`src/rtl/io_hub_pkg.sv`:
```
// io_hub_pkg: shared register offsets, window geometry and handshake state type.
// Offsets are byte offsets inside the hub window; the low two address bits are ignored.
// Imported by io_hub and sw_debounce.
package io_hub_pkg;

  localparam int WIN_BYTES = 64;
  localparam int WIN_AW    = $clog2(WIN_BYTES);

  localparam logic [WIN_AW-1:0] OFF_LED   = 6'h00;
  localparam logic [WIN_AW-1:0] OFF_SW    = 6'h04;
  localparam logic [WIN_AW-1:0] OFF_RISE  = 6'h08;
  localparam logic [WIN_AW-1:0] OFF_CYCLE = 6'h0C;

  typedef enum logic {
    S_IDLE = 1'b0,
    S_ACK  = 1'b1
  } state_t;

endpackage

```
`src/rtl/io_hub_sw_debounce.sv`:
```
// sw_debounce: one switch bit -> 2-flop synchroniser, stability counter, stable register.
// Ports: clk, rst (async high), raw_i (asynchronous level), stable_o (debounced level),
//        rise_o (high in the cycle whose closing edge moves stable_o from 0 to 1).
module sw_debounce
  import io_hub_pkg::*;
#(
  parameter int DEB_CYCLES = 500000
) (
  input  logic clk,
  input  logic rst,
  input  logic raw_i,
  output logic stable_o,
  output logic rise_o
);

  localparam int CW = (DEB_CYCLES > 2) ? $clog2(DEB_CYCLES) : 1;
  localparam logic [CW-1:0] CNT_LAST = CW'(DEB_CYCLES - 1);

  logic          sync1_q, sync2_q;
  logic          stable_q, stable_d;
  logic [CW-1:0] cnt_q, cnt_d;
  logic          accept;

  // The synchronised level has disagreed with the stable value long enough.
  assign accept = (sync2_q != stable_q) && (cnt_q == CNT_LAST);

  always_comb begin
    stable_d = stable_q;
    cnt_d    = cnt_q;
    if (sync2_q == stable_q) begin
      cnt_d = '0;
    end else if (accept) begin
      stable_d = sync2_q;
      cnt_d    = '0;
    end else begin
      cnt_d = cnt_q + 1'b1;
    end
  end

  always_ff @(posedge clk or posedge rst) begin
    if (rst) begin
      sync1_q  <= 1'b0;
      sync2_q  <= 1'b0;
      stable_q <= 1'b0;
      cnt_q    <= '0;
    end else begin
      sync1_q  <= raw_i;
      sync2_q  <= sync1_q;
      stable_q <= stable_d;
      cnt_q    <= cnt_d;
    end
  end

  assign stable_o = stable_q;
  assign rise_o   = accept && sync2_q;

endmodule

```
`src/rtl/io_hub.sv`:
```
// io_hub: memory-mapped LED / debounced switch / switch-rise / cycle-counter slave.
// Bus: req/we/addr/wdata/be in, registered rdata/ack/err out (ack one cycle after the req edge).
// Pins: switch_in (raw, async) -> per-bit sw_debounce; led_out driven from the LED register.
module io_hub
  import io_hub_pkg::*;
#(
  parameter int          SW_W       = 16,
  parameter int          LED_W      = 16,
  parameter int          DEB_CYCLES = 500000,
  parameter logic [31:0] BASE_ADDR  = 32'hFFFF_FC00
) (
  input  logic             clk,
  input  logic             rst,
  input  logic             req,
  input  logic             we,
  input  logic [31:0]      addr,
  input  logic [31:0]      wdata,
  input  logic [3:0]       be,
  output logic [31:0]      rdata,
  output logic             ack,
  output logic             err,
  input  logic [SW_W-1:0]  switch_in,
  output logic [LED_W-1:0] led_out
);

  state_t            state_q, state_d;
  logic [LED_W-1:0]  led_q, led_d;
  logic [SW_W-1:0]   rise_q, rise_d;
  logic [31:0]       cycle_q, cycle_d;
  logic [31:0]       rdata_q, rdata_d;
  logic              err_q, err_d;
  logic [SW_W-1:0]   sw_stable, sw_rise;

  logic              acc, in_win, hit_led, hit_sw, hit_rise, hit_cycle, mapped;
  logic [WIN_AW-1:0] off;
  logic              unused_addr_bits;

  assign unused_addr_bits = ^addr[1:0];

  for (genvar g = 0; g < SW_W; g++) begin : g_deb
    sw_debounce #(.DEB_CYCLES(DEB_CYCLES)) u_deb (
      .clk      (clk),
      .rst      (rst),
      .raw_i    (switch_in[g]),
      .stable_o (sw_stable[g]),
      .rise_o   (sw_rise[g])
    );
  end

  // Address decode; the window is naturally aligned so a tag compare suffices.
  assign acc       = (state_q == S_IDLE) && req;
  assign in_win    = (addr[31:WIN_AW] == BASE_ADDR[31:WIN_AW]);
  assign off       = {addr[WIN_AW-1:2], 2'b00};
  assign hit_led   = in_win && (off == OFF_LED);
  assign hit_sw    = in_win && (off == OFF_SW);
  assign hit_rise  = in_win && (off == OFF_RISE);
  assign hit_cycle = in_win && (off == OFF_CYCLE);
  assign mapped    = hit_led || hit_sw || hit_rise || hit_cycle;

  // Handshake FSM: state register.
  always_ff @(posedge clk or posedge rst) begin
    if (rst) state_q <= S_IDLE;
    else     state_q <= state_d;
  end

  // Handshake FSM: next state. ACK always lasts exactly one cycle.
  always_comb begin
    state_d = state_q;
    case (state_q)
      S_IDLE:  if (req) state_d = S_ACK;
      S_ACK:   state_d = S_IDLE;
      default: state_d = S_IDLE;
    endcase
  end

  // Handshake FSM: outputs; everything comes straight from flops.
  always_comb begin
    ack   = (state_q == S_ACK);
    err   = err_q;
    rdata = rdata_q;
  end

  // Register file next-state. Reads sample pre-edge values, so a SW_RISE read
  // never sees a set landing on the same edge.
  always_comb begin
    led_d   = led_q;
    cycle_d = cycle_q + 32'd1;
    rise_d  = rise_q;
    rdata_d = '0;
    err_d   = 1'b0;

    if (acc && we && hit_led) begin
      for (int i = 0; i < LED_W; i++) begin
        if (be[i/8]) led_d[i] = wdata[i];
      end
    end

    if (acc && we && hit_cycle) begin
      for (int k = 0; k < 4; k++) begin
        cycle_d[8*k +: 8] = be[k] ? wdata[8*k +: 8] : cycle_q[8*k +: 8];
      end
    end

    if (acc && we && hit_rise) begin
      for (int i = 0; i < SW_W; i++) begin
        if (be[i/8] && wdata[i]) rise_d[i] = 1'b0;
      end
    end
    // Applied after the clear so a same-edge set wins.
    rise_d = rise_d | sw_rise;

    if (acc) begin
      err_d = !mapped;
      if (!we) begin
        if (hit_led)   rdata_d[LED_W-1:0] = led_q;
        if (hit_sw)    rdata_d[SW_W-1:0]  = sw_stable;
        if (hit_rise)  rdata_d[SW_W-1:0]  = rise_q;
        if (hit_cycle) rdata_d            = cycle_q;
      end
    end
  end

  always_ff @(posedge clk or posedge rst) begin
    if (rst) begin
      led_q   <= '0;
      cycle_q <= '0;
      rise_q  <= '0;
      rdata_q <= '0;
      err_q   <= 1'b0;
    end else begin
      led_q   <= led_d;
      cycle_q <= cycle_d;
      rise_q  <= rise_d;
      rdata_q <= rdata_d;
      err_q   <= err_d;
    end
  end

  assign led_out = led_q;

endmodule

```
`config.mk`:
```
export PLATFORM = asap7
export DESIGN_NAME = io_hub
export DESIGN_NICKNAME = d
export VERILOG_FILES = /design/src/rtl/io_hub_pkg.sv /design/src/rtl/io_hub_sw_debounce.sv /design/src/rtl/io_hub.sv
export SDC_FILE = /design/constraint.sdc
export NUM_CORES = 1
export LEC_CHECK = 0
export BUFFER_PORTS_ARGS = -buffer_cell BUFx2_ASAP7_75t_R
export CAP_MARGIN = 30
export CORE_MARGIN = 1.5
export CORE_UTILIZATION = 55
export CORNER = TC
export CTS_CLUSTER_DIAMETER = 5
export DETAILED_ROUTE_END_ITERATION = 10
export PLACE_DENSITY = 0.76
export SLEW_MARGIN = 20
export SYNTH_ARGS = -nofsm -noshare
export SYNTH_HDL_FRONTEND = slang
export SYNTH_SLANG_ARGS = --single-unit
```
`constraint.sdc`:
```
# times in ps, capacitances in fF
create_clock -name clk -period 1440 [get_ports clk]
set_input_delay 144 -clock clk [delete_from_list [all_inputs] [get_ports clk]]
set_output_delay 144 -clock clk [all_outputs]
set_load 10 [all_outputs]
```
Yosys cells after proc, flatten, opt, wreduce, memory -nomap -nowiden
Index checks and enable logic that the tools add are counted.
{ "word_totals": {"output_inout_bits": 50, "input_bits": 88, "regBits": 450} }
{ "classes": {"n_addsub": 17, "n_bitwise": 18, "n_eq_ne": 56, "reduce_logical": 80, "mux": 63} }
{ "ops": {"columns": ["op", "n"], "rows": [
  ["$mux 19", 32],
  ["$add 19x1->19 const B", 16],
  ["$eq 19x19->1 const B", 16],
  ["$mux 32", 4],
  ["$mux 16", 4],
  ["$logic_and 1x1->1", 57],
  ["$reduce_and 2->1", 18],
  ["$add 32x1->32 const B", 1],
  ["$mux 8", 4],
  ["$eq 26x26->1 const B", 1],
  ["$mux 1", 18],
  ["$not 1->1", 17],
  ["$eq 1x1->1", 16],
  ["$ne 1x1->1", 16],
  ["$or 16x16->16", 1],
  ["$eq 4x2->1 const B", 2],
  ["$ne 2x2->1 const B", 4],
  ["$logic_not 6->1", 1],
  ["$eq 4x1->1 const B", 1],
  ["$logic_or 1x1->1", 3],
  ["$pmux 1 s2", 1],
  ["$logic_not 1->1", 1]
]} }

Logic depth before layout (Yosys ltp)
Gate-level depths: netlist of the first run.
{ "logic_depth": {"depth_word": 8, "ltp_mapped": 10, "depth_no_buf": 7} }

By module
A second synthesis of the first run with hierarchy kept.
{ "unflattened": {"cells_unflattened": 2226, "area_unflattened_um2": 335.471} }
{ "modules_own_cells": {"columns": ["mod", "instances", "cells_each", "area_per_inst_um2", "seq_area_each_um2"], "rows": [
  ["sw_debounce", 16, 103, 16.009, 8.340],
  ["io_hub", 1, 578, 79.330, 37.150]
]} }

Least setup slack after synthesis of the first run
OpenSTA, ideal clock, no wires.
{ "synth_path": {"path_type": "in2reg", "from": "input port addr[26]", "to": "register led_q[15], in the netlist led_out[15]", "setup_time_ps": 18.9, "n_path_buf": 3, "t_arrival_ps": 438.9, "path_slack_ps": 982.2, "required_ps": 1421.1, "stages": 10, "cell_sequence": "AND4x1 -> AND5x1 -> AND4x1 -> BUFx2 -> AND2x2 -> AND4x1 -> BUFx2 -> BUFx2 -> AO21x1 -> OA21x2"} }
{ "synth_via": {"elab_chain_cells": 4} }
{ "synth_rtl": {"columns": ["item", "line_no", "source"], "rows": [
  ["start, declared", "io_hub.sv:16", "input logic [31:0] addr,"],
  ["$eq 26x26->1", "io_hub.sv:52", "assign in_win = (addr[31:WIN_AW] == BASE_ADDR[31:WIN_AW]);"],
  ["$logic_and 1x1->1", "io_hub.sv:54", "assign hit_led = in_win && (off == OFF_LED);"],
  ["$logic_and 1x1->1", "io_hub.sv:92", "if (acc && we && hit_led) begin"],
  ["$reduce_and 2->1 (no source line)", null, null],
  ["end signal, assigned", "io_hub.sv:131", "led_q <= led_d;"],
  ["end, declared", "io_hub.sv:27", "logic [LED_W-1:0] led_q, led_d;"]
]} }
Every way passes these cells.
A chain may end at the register's enable or synchronous reset.

Worst setup path in the final report of the first run
{ "layout_path": {"from": "register cycle_q[0]", "to": "register cycle_q[29]"} }
{ "layout_via": {"elab_chain_cells": 2} }
{ "layout_rtl": {"columns": ["item", "line_no", "source"], "rows": [
  ["start, declared", "io_hub.sv:29", "logic [31:0] cycle_q, cycle_d;"],
  ["start signal, assigned", "io_hub.sv:132", "cycle_q <= cycle_d;"],
  ["$add 32x1->32", "io_hub.sv:87", "cycle_d = cycle_q + 32'd1;"],
  ["$mux 32", "io_hub.sv:98", "if (acc && we && hit_cycle) begin"]
]} }
Every way passes these cells.

==> results of run 1 <==
==> per-layer routing <==
layer | vias to the layer above | part of all wire (%) | global-route usage, %
M1 | 7741 | - | -
M2 | 12100 | 34 | 23.1
M3 | 1399 | 51 | 20.5
M4 | 220 | 10 | 2.11
M5 | 2 | 4.4 | 3.24
M6 | 0 | 0 | 0
M7 | - | 0 | 0
==> area by class of cell <==
| type | instances | area share [%] |
|---|---|---|
| flip-flops and latches | 450 | 45.6 |
| repair buffers | 146 | 3.22 |
| well taps | 174 | 1.36 |
| tie cells | 450 | 5.26 |
| clock inverters | 39 | 1.71 |
| inverters | 201 | 2.36 |
| multi-input cells | 1324 | 35.0 |
| clock buffers | 71 | 5.47 |
==> sequential cells by signal (all words and copies together) (netlist names) <==
name / cells
led_out: 16
ack: 1
rise_q: 16
g_deb.u_deb.cnt_q: 304
g_deb.u_deb.sync2_q: 16
cycle_q: 32
g_deb.u_deb.sync1_q: 16
rdata: 32
err: 1
g_deb.u_deb.stable_o: 16
==> how the worst max path moves through the flow <==
stage / slack [ps] / end
4_1_cts: 971 / cycle_q[29]$_DFFE_PP0P_
6_report: 968 / cycle_q[29]$_DFFE_PP0P_
3_5_place_dp: 885 / led_out[5]$_DFFE_PP0P_
3_3_place_gp: 890 / led_out[4]$_DFFE_PP0P_
5_1_grt: 957 / cycle_q[29]$_DFFE_PP0P_
2_1_floorplan: 41 / ack$_DFF_PP0_
==> kinds of logic after synthesis <==
group | after synthesis | synth area share, %
XOR/XNOR | 77 | 3.94
AO/OA/AOI/OAI | 262 | 9.30
other | 1 | 0.0140
buffers and inverters | 245 | 3.85
AND/OR/NAND/NOR | 985 | 28.5
flip-flops | 450 | 54.4
==> worst register-to-register path, stage by stage (launching register included) <==
cell                     delay, ps
DFFASRHQNx1_ASAP7_75t_R         79
OR4x1_ASAP7_75t_R               59
OR5x1_ASAP7_75t_R               76
OR5x1_ASAP7_75t_R               88
OR5x1_ASAP7_75t_R               69
OR2x2_ASAP7_75t_R               33
NOR2x2_ASAP7_75t_R              13
AO221x2_ASAP7_75t_R             31
==> cells in the final DEF, fill, tap and decap left out, drive strengths merged, types with 14 or more instances in the layout <==
master / synthesis / routed
OA211: 23 / 23
NOR2: 31 / 31
OR2: 104 / 104
AO21: 66 / 66
AND3: 274 / 274
AND2: 84 / 84
DFFASRHQN: 450 / 450
OR3: 121 / 121
OAI21: 75 / 75
OAI22: 17 / 17
OR4: 59 / 59
BUF: 44 / 217
AO221: 14 / 14
NAND2: 220 / 220
AOI21: 17 / 17
INV: 201 / 228
OA21: 38 / 38
AND5: 23 / 23
AND4: 34 / 34
XOR2: 65 / 65
TIEHI: 1 / 450
OR5: 34 / 34
==> report_power, final <==
group          internal [W]  switching, W  total [W]
Clock              0.000314      0.000191   0.000505
Sequential         0.000223    0.00000550   0.000228
Combinational     0.0000134     0.0000280  0.0000416
Total              0.000550      0.000225   0.000775
==> cell usage after synthesis (all sizes together) (12+ instances only) <==
master,n
OR5,34
NAND2,220
AND2,84
XNOR2,12
BUF,44
AND3,274
AO221,14
AND5,23
AOI21,17
OR4,59
AO21,66
OA21,38
OAI21,75
XOR2,65
OA211,23
OAI22,17
OR3,121
INV,201
AND4,34
DFFASRHQN,450
OR2,104
NOR2,31
==> metrics by stage <==
| stage | worst slack (ps) | cell area, µm² | util [%] |
|---|---|---|---|
| 2_1_floorplan | 41.0 | 333 | - |
| 3_3_place_gp | 890 | 345 | 61.7 |
| 3_5_place_dp | 885 | 346 | 61.9 |
| 4_1_cts | 971 | 373 | 66.7 |
| 5_1_grt | 957 | 374 | 66.8 |
| 6_report | 968 | 374 | 66.8 |
==> impl_summary.md, run 1 <==
Pwr
The completed layout was analyzed and its total power is 0.000775 W. The power density normalized to cell area is 2070 nW/µm². The worst vdd rail ir drop is 0.954 mV. In this run the static leakage power is between 200 and 300 nW.

STA
Setup violations remaining at the end of the flow were counted as 0. The final critical path takes up between 30% and 40% of the cycle. The highest achievable clock rate is 2120 MHz. For the final database, setup skew stands at ~13 ps. Setup repair after global routing left no endpoint under its margin. The actual slew at the worst max-slew pin is 228 ps. Headroom to the max-slew limit came out at around 29%. The tightest hold margin is ~40 ps. The number of hold violations in the final report is 0.

Adding up every negative setup slack in the final design gives 0 ps. The total count of max-transition violations in the final report came to 0. The clock period minus worst slack is ~470 ps.

Logic synthesis
The fraction of registers with async set/reset is between 90% and 100%. The cell area that synthesis handed to floorplanning was between 300 and 400 µm². In this run the biggest area consumer among cell types represents between 50% and 60% of the synthesized area. The most instantiated flip-flop cell in the synthesis netlist is DFFASRHQNx1_ASAP7_75t_R.

The Yosys warning count is 1. Sorting the synthesized cells by area gives the leading types as DFFASRHQNx1_ASAP7_75t_R (54%), AND3x1_ASAP7_75t_R (7.6%), NAND2x1_ASAP7_75t_R (6.1%). Counting distinct cell types in the post-synthesis netlist gives 31. The mean cell area of the mapped netlist is approximately 0.16 µm². For this run, the register share of the synthesized area comes to a little over half. The cell count after synthesis is around 2,000. Counting flops and latches in the post-synthesis netlist gives between 400 and 500.

The cell taking the most area after synthesis is DFFASRHQNx1_ASAP7_75t_R.

Detailed routing
The routed wire length is approximately 6200 µm. In the routed design, unresolved DRC markers number 0. Dividing the detail-routed wire length by the instance count gives 2.16 µm. Summed over all nets, wire length on M4 after detailed routing comes to between 600 and 700 µm. The routed length on M3 is between 3000 and 4000 µm.

The detailed-routing iteration count for the pre-antenna-repair pass is 4. For this block, the via count after detailed routing is 21,500. The post-detailed-route count of antenna-violating nets is 0.

The detailed router put a total of ~2100 µm of wire on M2. After detailed routing, the number of vias per cell comes to 7.52. For this block, the initial DRC count from the detailed router was 611.

Critical path
The endpoint of the lowest-slack register-to-register path is cycle_q[29]$_DFFE_PP0P_. The worst setup path is of the reg2reg kind. The total number of cells along the worst setup path is 7. The beginning of the worst register-to-register path is cycle_q[0]$_DFFE_PP0P_.

The critical path contains buffers and inverters numbering 0 combined. The worst endpoint data arrival time is around 550 ps. STA classifies the critical path startpoint as a flop. Walking the worst path, the cells encountered are OR4x1 -> OR5x1 -> OR5x1 -> OR5x1 -> OR2x2 -> NOR2x2 -> AO221x2. The number of cells on the worst reg-to-reg path is 7. The cell at the slowest stage of the critical path is OR5x1_ASAP7_75t_R. The setup slack of the most critical reg-to-reg path is between 900 and 1000 ps. The critical path starts at cycle_q[0]$_DFFE_PP0P_. The critical path endpoint category is a flop. Among the stages of the critical path, the cell type that occurs most often is OR5x1_ASAP7_75t_R.

The cell family contributing the most delay on the critical path is simple AND/OR/NAND/NOR gates. Data on the critical path is required at its endpoint by 1518 ps. The maximum net fanout on the critical path is 10. The delay contributed by the slowest stage of the critical path is around 87 ps.

Floorplan
Row generation in the floorplan step produced slightly below 90 rows. The die covers between 700 and 800 µm². The vertical die dimension is about 27 µm.

The die width is ~27 µm. The floorplan step defined a core boundary enclosing 559 µm². For this design the top-level I/O count stands at approximately 140. The effective utilization at floorplan is between 50% and 60%.

GRT
The total grt overflow is 0. The number of global-route vias before repair is between 15,000 and 20,000. In the global route stage, overall resource usage came out at roughly a tenth. Entering global routing, the biggest net connects ~100 pins. The first global-routing pass estimated 9740 µm of wire.

Final layout
Compared with the post-synthesis result, the final layout area differs by 19.3%. The antenna cell count is 0. The combined area of the multi-input logic cells is roughly 130 µm². The filler cell count in the final layout is around 2,700. The count of cells in the finished layout, fillers not included, comes to 2,855. The ratio of cells with drive above 1 in the final layout is a little over a fifth. The net count of the finished layout is around 2,700. The register cell area after layout is approximately 170 µm².

Clock network
In this run the clock root is driven by a BUFx8_ASAP7_75t_R. The number of sinks driven by the clock tree is 450. Once the clock tree was built, the setup fixing pass inserted 0 buffers.

The number of clock buffers added by TritonCTS is 60. The clock passes through at most 3 buffers. The hold buffer count at CTS is 0.

The later pin in the worst-skew pair is clocked with a latency of 104 ps. The maximum level of the CTS H-tree is 2. The clock-pin slew on the worst setup and hold paths is roughly 13 ps. After clock tree synthesis, the repair step resized 0 gates.

The clock tree from TritonCTS is built.

Place
The cell count after placement is ~2,700. The final RePlAce weighted congestion is between 0.5 and 0.6. During placement, the flow inserted port buffers numbering 135. The wire-length estimate of the detail-placed layout is approximately 4300 µm.

Hold path
The path with the worst hold slack has its endpoint at g_deb[8].u_deb.sync1_q$_DFF_PP0_. The type of the tightest min-delay check is in2reg. The worst hold path begins at switch_in[8]. Along the worst hold path, the cell count comes to 1.

Run status
The run finished with clean final reports.

Job
Max-cap violations in this run came to 0.
Power figures use the tool's default switching activity.
==> inputs of run 2 (changes only) <==
--- a/config.mk
+++ b/config.mk
@@ -8,11 +8,11 @@
 export BUFFER_PORTS_ARGS = -buffer_cell BUFx2_ASAP7_75t_R
 export CAP_MARGIN = 30
 export CORE_MARGIN = 1.5
-export CORE_UTILIZATION = 55
+export CORE_UTILIZATION = 60
 export CORNER = TC
 export CTS_CLUSTER_DIAMETER = 5
 export DETAILED_ROUTE_END_ITERATION = 10
-export PLACE_DENSITY = 0.76
+export PLACE_DENSITY = 0.79
 export SLEW_MARGIN = 20
 export SYNTH_ARGS = -nofsm -noshare
 export SYNTH_HDL_FRONTEND = slang
==> constraint.sdc (replaced) <==
# times in ps, capacitances in fF
create_clock -name clk -period 480 [get_ports clk]
set_input_delay 48 -clock clk [delete_from_list [all_inputs] [get_ports clk]]
set_output_delay 48 -clock clk [all_outputs]
set_load 10 [all_outputs]
==> run 2 against run 1 <==
  * Wire length grew 0.70%
  * Worst setup slack lost 930 ps
  * Count of clock-buffer cells in the layout is the same
  * Combinational power grew to 3.4 times the previous value
  * Final cell count grew 4.8%
  * Sequential share of layout area shrank 0.96 points
  * Clock power grew to 2.9 times the previous value
  * Flip-flop and latch count is the same
  * Register-to-register slack lost 930 ps
  * Die area shrank 7.4%
  * Largest power group unchanged
  * Critical path depth grew 2
==> impl_summary.md, run 2 (synthesized netlist as in run 1, its figures left out) <==
STA
The highest achievable clock rate is 2280 MHz (+7.5%). The number of setup violations in the final report was 0 (unchanged). The final clock period utilization by the worst path is 91.6% (+59 points). The clock period minus worst slack was 440 ps (-32.9 ps).

The number of hold violations in the final report is 0 (unchanged). The total count of max-transition violations in the final report is 0 (unchanged). The tightest hold margin was 2.78 ps (-37.6 ps). Setup repair after global routing left no endpoint under its margin.

The smallest setup slack after layout came to 40.4 ps (-927 ps). The clock tree skew after final layout is 13.0 ps (+0.373 ps). The total negative setup slack is 0 ps (unchanged).

The remaining max-slew budget at the tightest pin is 44.8% (+16 points). The actual slew at the worst max-slew pin was 177 ps (-51.6 ps).

Clock network
The maximum level of the CTS H-tree is 2 (unchanged). The worst-case clock buffer depth is 3 (unchanged). The number of buffers inserted by post-CTS setup repair is 0 (unchanged). The cell sitting at the root of the clock tree is a BUFx8_ASAP7_75t_R.

The latest clock arrival within the worst-skew pair is 107 ps (+3 ps). The clock-pin slew on the worst setup and hold paths was 12 ps (about the same). The clock tree from TritonCTS is built. The number of sinks driven by the clock tree is 450 (unchanged). The number of buffers added by the clock tree synthesis step was 57 (-5.0%).

Job
The max-capacitance violation count was 0 (unchanged).

Floorplan
The effective utilization at floorplan was 60.5% (+4.5 points). The die width is 25.9 µm (-3.8%). The count of standard-cell rows is 84 (-3.4%). The number of placed I/O pins was 138 (unchanged). The area of the core came to 518 µm² (-7.4%). The vertical die dimension is 25.9 µm (-3.8%). The area enclosed by the die boundary is 669 µm² (-7.4%).

Detailed routing
The routed wire length is 6200 µm (+0.70%). The post-detailed-route count of antenna-violating nets came to 0 (unchanged). The detail-routed net length per standard cell is 2.07 µm (-3.9%). The number of remaining DRC errors is 0 (unchanged).

The detailed-routing iteration count for the pre-antenna-repair pass came to 4 (unchanged). The per-cell via count in the routed design is 7.31 (-2.7%). The iteration-0 DRC count of the detailed router is 532 (-13%). The routed via count is 21,900 (+1.9%).

Final layout
The antenna cell count was 0 (unchanged). The non-filler instance count after layout is 2,992 (+4.8%). The ratio of cells with drive above 1 in the final layout came to 25.8% (+4.0 points). Ranked by flip-flop count, first place goes to g_deb.u_deb.cnt_q. The flip-flop count of the largest register after layout is 304 (unchanged). The top cell types in the final layout, fill and taps aside, are DFFASRHQNx1_ASAP7_75t_R (450), TIEHIx1_ASAP7_75t_R (450), BUFx2_ASAP7_75t_R (283). The synthesis-to-finish area growth is 21.8%.

The filler cell count in the final layout is 2,437 (-10%). The share of the core filled with cells is 73.7% (+6.9 points). The final net count is 2,863 (+5.2%).

Critical path
The worst endpoint data arrival time is 519 ps (-31 ps). STA classifies the critical path endpoint as a flop. The signal on the critical path passes through OR4x1 -> OR5x1 -> OR5x1 -> BUFx3 -> OR4x1 -> NOR2x1 -> AO32x1 -> BUFx2 -> OR2x2.

The worst path buffer plus inverter count is 2 (+2). The sort of element at the start of the critical path is a flop. The slowest stage of the critical path is the DFFASRHQNx1_ASAP7_75t_R cell. The data required time at the worst endpoint is 559 ps (-958 ps). The delay contributed by the slowest stage of the critical path is 77 ps (-10 ps). The maximum net fanout on the critical path came to 8 (-2). The cell class contributing the biggest share of worst-path delay is simple AND/OR/NAND/NOR gates. The critical path start-end classification is reg2reg.

Place
The worst slack after detailed placement came to 62.2 ps (-823 ps). The half-perimeter wire length after detailed placement is 4290 µm (-0.57%). The cell count after placement was 2,740 (-0.036%).

The count of buffers from port buffering came to 135 (unchanged). The final RePlAce weighted congestion is 0.569 (-5.0%).

GRT
The total routing usage reported by global routing came to 11.0% (+1.0 points). The global-route wire length before repair came to 9980 µm (+2.5%). The number of global-route vias before repair is 20,300 (+5.0%). The total grt overflow is 0 (unchanged). The pin count of the biggest net entering global routing came to 171 (+64%).

Pwr
The power density normalized to cell area is 6050 nW/µm² (+190%). The worst vdd rail ir drop is 2.60 mV (+170%). The leakage power is 276 nW (+3.3%).

Run status
The run finished with clean final reports.

Hold path
The worst hold path belongs to the class in2reg.
==> run 2: cell types whose count changed in the layout (fill, tap and decap cells not counted), moves of 2 or more <==
cell	before	now
BUFx6f_ASAP7_75t_R	3	1
BUFx8_ASAP7_75t_R	10	7
BUFx3_ASAP7_75t_R	4	9
INVx4_ASAP7_75t_R	12	8
INVx5_ASAP7_75t_R	7	5
BUFx16f_ASAP7_75t_R	59	54
BUFx2_ASAP7_75t_R	137	283
CKINVDCx5p33_ASAP7_75t_R	8	1
INVx8_ASAP7_75t_R	0	4
INVx3_ASAP7_75t_R	6	10
BUFx10_ASAP7_75t_R	3	7
==> run 2: final cells by class <==
cell class | instances | area, µm² | area share [%]
Clock buffer | 71 | 19.9 | 5.22
Sequential cell | 450 | 171 | 44.7
Inverter | 201 | 8.94 | 2.34
Multi-Input combinational cell | 1324 | 131 | 34.3
Timing Repair Buffer | 291 | 22.0 | 5.77
Tie cell | 450 | 19.7 | 5.15
Tap cell | 168 | 4.90 | 1.28
Clock inverter | 37 | 5.03 | 1.32
==> run 2: worst paths after layout <==
path | startpoint | to | slack (ps) | cells past startpoint
max in group asynchronous | rst | g_deb[10].u_deb.cnt_q[11]$_DFF_PP0_ | 243 | 7
hold reg to reg | g_deb[2].u_deb.sync1_q$_DFF_PP0_ | g_deb[2].u_deb.sync2_q$_DFF_PP0_ | 38 | 1
min in group asynchronous | rst | g_deb[6].u_deb.cnt_q[6]$_DFF_PP0_ | 10 | 5
hold / removal | wdata[28] | cycle_q[28]$_DFFE_PP0P_ | 3 | 5
setup / recovery | cycle_q[0]$_DFFE_PP0P_ | cycle_q[22]$_DFFE_PP0P_ | 40 | 9
setup reg to reg | cycle_q[0]$_DFFE_PP0P_ | cycle_q[22]$_DFFE_PP0P_ | 40 | 9
==> run 2: repair_timing <==
item,4_1_cts,5_1_grt
hold buffers,137,6
resized for setup,0,0
endpoints found under the hold margin,230,16
==> run 2: where the power goes <==
part	leakage [nW]	internal, W	total, W	switching, W
Sequential	66.5	0.000668	0.000685	0.0000164
Clock	36.0	0.000916	0.00148	0.000566
Combinational	174	0.0000531	0.000142	0.0000892
==> run 2: stage by stage <==
stage / total power, W / cell area [µm²]
after detailed placement: 0.000818 / 346
after global routing: 0.00237 / 382
final: 0.00231 / 382
after global placement: 0.000816 / 346
after CTS: 0.00231 / 381
after floorplan: 0.000791 / 333
==> run 2: worst reg2reg max path, stage delays in order, from the launching register on <==
cell and delay (ps):
DFFASRHQNx1_ASAP7_75t_R 77, OR4x1_ASAP7_75t_R 57, OR5x1_ASAP7_75t_R 58, OR5x1_ASAP7_75t_R 59, BUFx3_ASAP7_75t_R 33, OR4x1_ASAP7_75t_R 50, NOR2x1_ASAP7_75t_R 15, AO32x1_ASAP7_75t_R 30
BUFx2_ASAP7_75t_R 19, OR2x2_ASAP7_75t_R 18
==> run 2: metal layers <==
layer | wire length, µm | global-route usage (%) | part of all wire [%] | vias to the layer above
M1 | - | - | - | 8026
M4 | 711 | 2.80 | 11 | 219
M6 | 0 | 0 | 0 | 2
M3 | 3220 | 23.4 | 52 | 1438
M5 | 214 | 2.63 | 3.5 | 2
M2 | 2040 | 25.2 | 33 | 12200
M7 | 10 | 0.158 | 0.16 | -
==> inputs of run 3 (changes only) <==
--- a/config.mk
+++ b/config.mk
@@ -7,6 +7,7 @@
 export LEC_CHECK = 0
 export BUFFER_PORTS_ARGS = -buffer_cell BUFx2_ASAP7_75t_R
 export CAP_MARGIN = 30
+export CORE_ASPECT_RATIO = 0.5
 export CORE_MARGIN = 1.5
 export CORE_UTILIZATION = 60
 export CORNER = TC
==> run 3 against run 2 <==
  * Non-clock buffer count shrank 34
  * Flip-flop and latch count is the same
  * First-iteration DRC count grew 42%
  * Fmax shrank 4.5%
  * Core utilization shrank 1.8 points
  * Die area grew 1.2%
  * Final cell count shrank 3.3%
  * Sequential power is essentially flat
  * Clock power shrank 31%
  * Clock skew shrank 3.4 ps
  * Count of clock-buffer cells in the layout shrank 31
  * Wire length shrank 4.1%
  * Largest cell class unchanged
  * Largest power group unchanged
==> impl_summary.md, run 3 (synthesized netlist as in run 1, its figures left out) <==
Final layout
The flip-flop count of the largest register after layout is 304 (unchanged). In the layout the commonest cells are DFFASRHQNx1_ASAP7_75t_R (450), TIEHIx1_ASAP7_75t_R (450), AND3x1_ASAP7_75t_R (274). The ratio of cells with drive above 1 in the final layout is 23.7% (-2.1 points). The final net count came to 2,808 (-1.9%). The antenna cell count came to 0 (unchanged). The final standard cell area without fillers is 370 µm² (-3.1%). The register with the most flip-flops is g_deb.u_deb.cnt_q.

The filler cell count in the final layout is 2,518 (+3.3%). The synthesis-to-finish area growth is 18.0%.

Critical path
The data required time at the worst endpoint is 549 ps (-10 ps). The critical path start-end classification is reg2reg. The maximum net fanout on the critical path is 8 (unchanged). The worst setup path is captured at a flop. The timing startpoint of the critical path is cycle_q[0]$_DFFE_PP0P_. The beginning of the worst register-to-register path is cycle_q[0]$_DFFE_PP0P_.

STA classifies the critical path startpoint as a flop. The worst endpoint data arrival time is 529 ps (+10 ps).

Clock network
The number of buffers inserted by post-CTS setup repair was 0 (unchanged). The worst-case clock buffer depth is 3 (unchanged). The number of buffers added by the clock tree synthesis step is 36 (-37%). The number of sinks driven by the clock tree came to 450 (unchanged). The maximum level of the CTS H-tree came to 2 (unchanged).

The clock-pin slew on the worst setup and hold paths came to 16 ps (+4 ps). The latest clock arrival within the worst-skew pair is 95 ps (-13 ps). Clock tree synthesis selected as its root buffer the cell BUFx8_ASAP7_75t_R.

TritonCTS built the clock tree.

Floorplan
The die width is 35.3 µm (+37%). The vertical die dimension is 19.2 µm (-26%). The area of the core was 514 µm² (-0.70%).

The area enclosed by the die boundary came to 677 µm² (+1.2%). The count of standard-cell rows is 59 (-30%). The number of placed I/O pins is 138 (unchanged).

The effective utilization at floorplan came to 61.0% (+0.43 points).

STA
Setup repair after global routing left no endpoint under its margin. The highest achievable clock rate was 2170 MHz (-4.5%). The remaining max-slew budget at the tightest pin is 45.7% (+0.93 points). The total count of max-transition violations in the final report is 0 (unchanged). The smallest setup slack after layout is 19.8 ps (-20.7 ps). The final clock period utilization by the worst path is 95.9% (+4.3 points).

The number of setup violations in the final report is 0 (unchanged). The number of hold violations in the final report is 0 (unchanged). The clock period minus worst slack came to 460 ps (+20.7 ps). The clock tree skew after final layout is 9.64 ps (-3.39 ps). The actual slew at the worst max-slew pin is 174 ps (-2.99 ps).

The total negative setup slack was 0 ps (unchanged).

GRT
The pin count of the biggest net entering global routing was 135 (-21%). The total grt overflow came to 0 (unchanged). The global-route wire length before repair came to 9520 µm (-4.6%).

The number of global-route vias before repair is 19,700 (-3.0%). The total routing usage reported by global routing came to 10.5% (-0.58 points).

Pwr
The leakage power came to 259 nW (-6.1%). The post-route total power is 0.00184 W (-20%). The worst vdd rail ir drop is 4.68 mV (+80%). The power density normalized to cell area came to 4970 nW/µm² (-18%).

Detailed routing
The number of remaining DRC errors is 0 (unchanged). The routed wire length is 5950 µm (-4.1%). The detailed-routing iteration count for the pre-antenna-repair pass is 4 (unchanged). The detail-routed net length per standard cell is 2.06 µm (-0.81%). The routed via count is 21,600 (-1.3%). The iteration-0 DRC count of the detailed router is 754 (+42%). The post-detailed-route count of antenna-violating nets is 0 (unchanged). The per-cell via count in the routed design was 7.46 (+2.1%).

Place
The final RePlAce weighted congestion is 0.586 (+2.9%). The area after detailed placement is 346 µm² (-0.13%). The count of buffers from port buffering is 135 (unchanged). The half-perimeter wire length after detailed placement is 4150 µm (-3.3%). The worst slack after detailed placement is 49.8 ps (-12.4 ps).

Hold path
The launch instance of the worst min-delay path is wdata[7]. The tightest min-delay check is of the in2reg type.

Job
The max-capacitance violation count is 0 (unchanged).

Run status
The run finished with clean final reports.
[run 3: critical path, stage by stage (launching register included)]
cell and delay, ps:
DFFASRHQNx1_ASAP7_75t_R 79, OR4x1_ASAP7_75t_R 57, OR5x1_ASAP7_75t_R 74, OR5x1_ASAP7_75t_R 64, BUFx3_ASAP7_75t_R 32, OR3x1_ASAP7_75t_R 36
OR3x1_ASAP7_75t_R 35, NAND2x1_ASAP7_75t_R 12, AO32x1_ASAP7_75t_R 27, BUFx2_ASAP7_75t_R 19
[run 3: power breakdown]
part / switching [W] / internal, W / leakage, nW
logic: 0.0000883 / 0.0000499 / 171
registers: 0.0000162 / 0.000666 / 66.5
clock network: 0.000472 / 0.000545 / 21.9
[run 3: final timing paths]
check	endpoint	slack, ps	cells after the start
setup / recovery	cycle_q[24]$_DFFE_PP0P_	20	9
hold / removal	led_out[7]$_DFFE_PP0P_	4	3
setup reg to reg	cycle_q[24]$_DFFE_PP0P_	20	9
hold reg to reg	g_deb[9].u_deb.sync2_q$_DFF_PP0_	41	1
max in group asynchronous	g_deb[10].u_deb.cnt_q[8]$_DFF_PP0_	240	7
min in group asynchronous	g_deb[1].u_deb.cnt_q[14]$_DFF_PP0_	16	5
[run 3: final cells by class]
cell class	instances	area [µm²]	area share [%]
Sequential cell	450	171	46.1
Multi-Input combinational cell	1324	131	35.4
Tie cell	450	19.7	5.32
Timing Repair Buffer	257	19.5	5.28
Clock buffer	40	11.6	3.13
Inverter	201	8.94	2.42
Clock inverter	24	4.51	1.22
Tap cell	148	4.32	1.17
[run 3: what timing repair did]
| item | in CTS | in global routing |
|---|---|---|
| endpoints found under the hold margin | 132 | 8 |
| gates resized for setup | 0 | 0 |
| hold buffers | 100 | 7 |
[run 3: metrics by stage]
stage | utilization [%] | hold slack [ps] | instances
2_1_floorplan | - | 37.6 | 2469
3_3_place_gp | 67.2 | 47.3 | 2722
3_5_place_dp | 67.2 | 47.8 | 2722
4_1_cts | 71.7 | 0.0847 | 2886
5_1_grt | 71.9 | 0.0752 | 2894
6_report | 71.9 | 4.15 | 2894
[run 3: layer usage]
layer	GRT usage (%)	wire length [µm]	up-vias
M5	2.75	240	0
M1	-	-	7893
M2	24.7	2040	12100
M4	2.04	564	262
M3	21.9	3100	1363
M7	0	0	-
M6	0	0	0
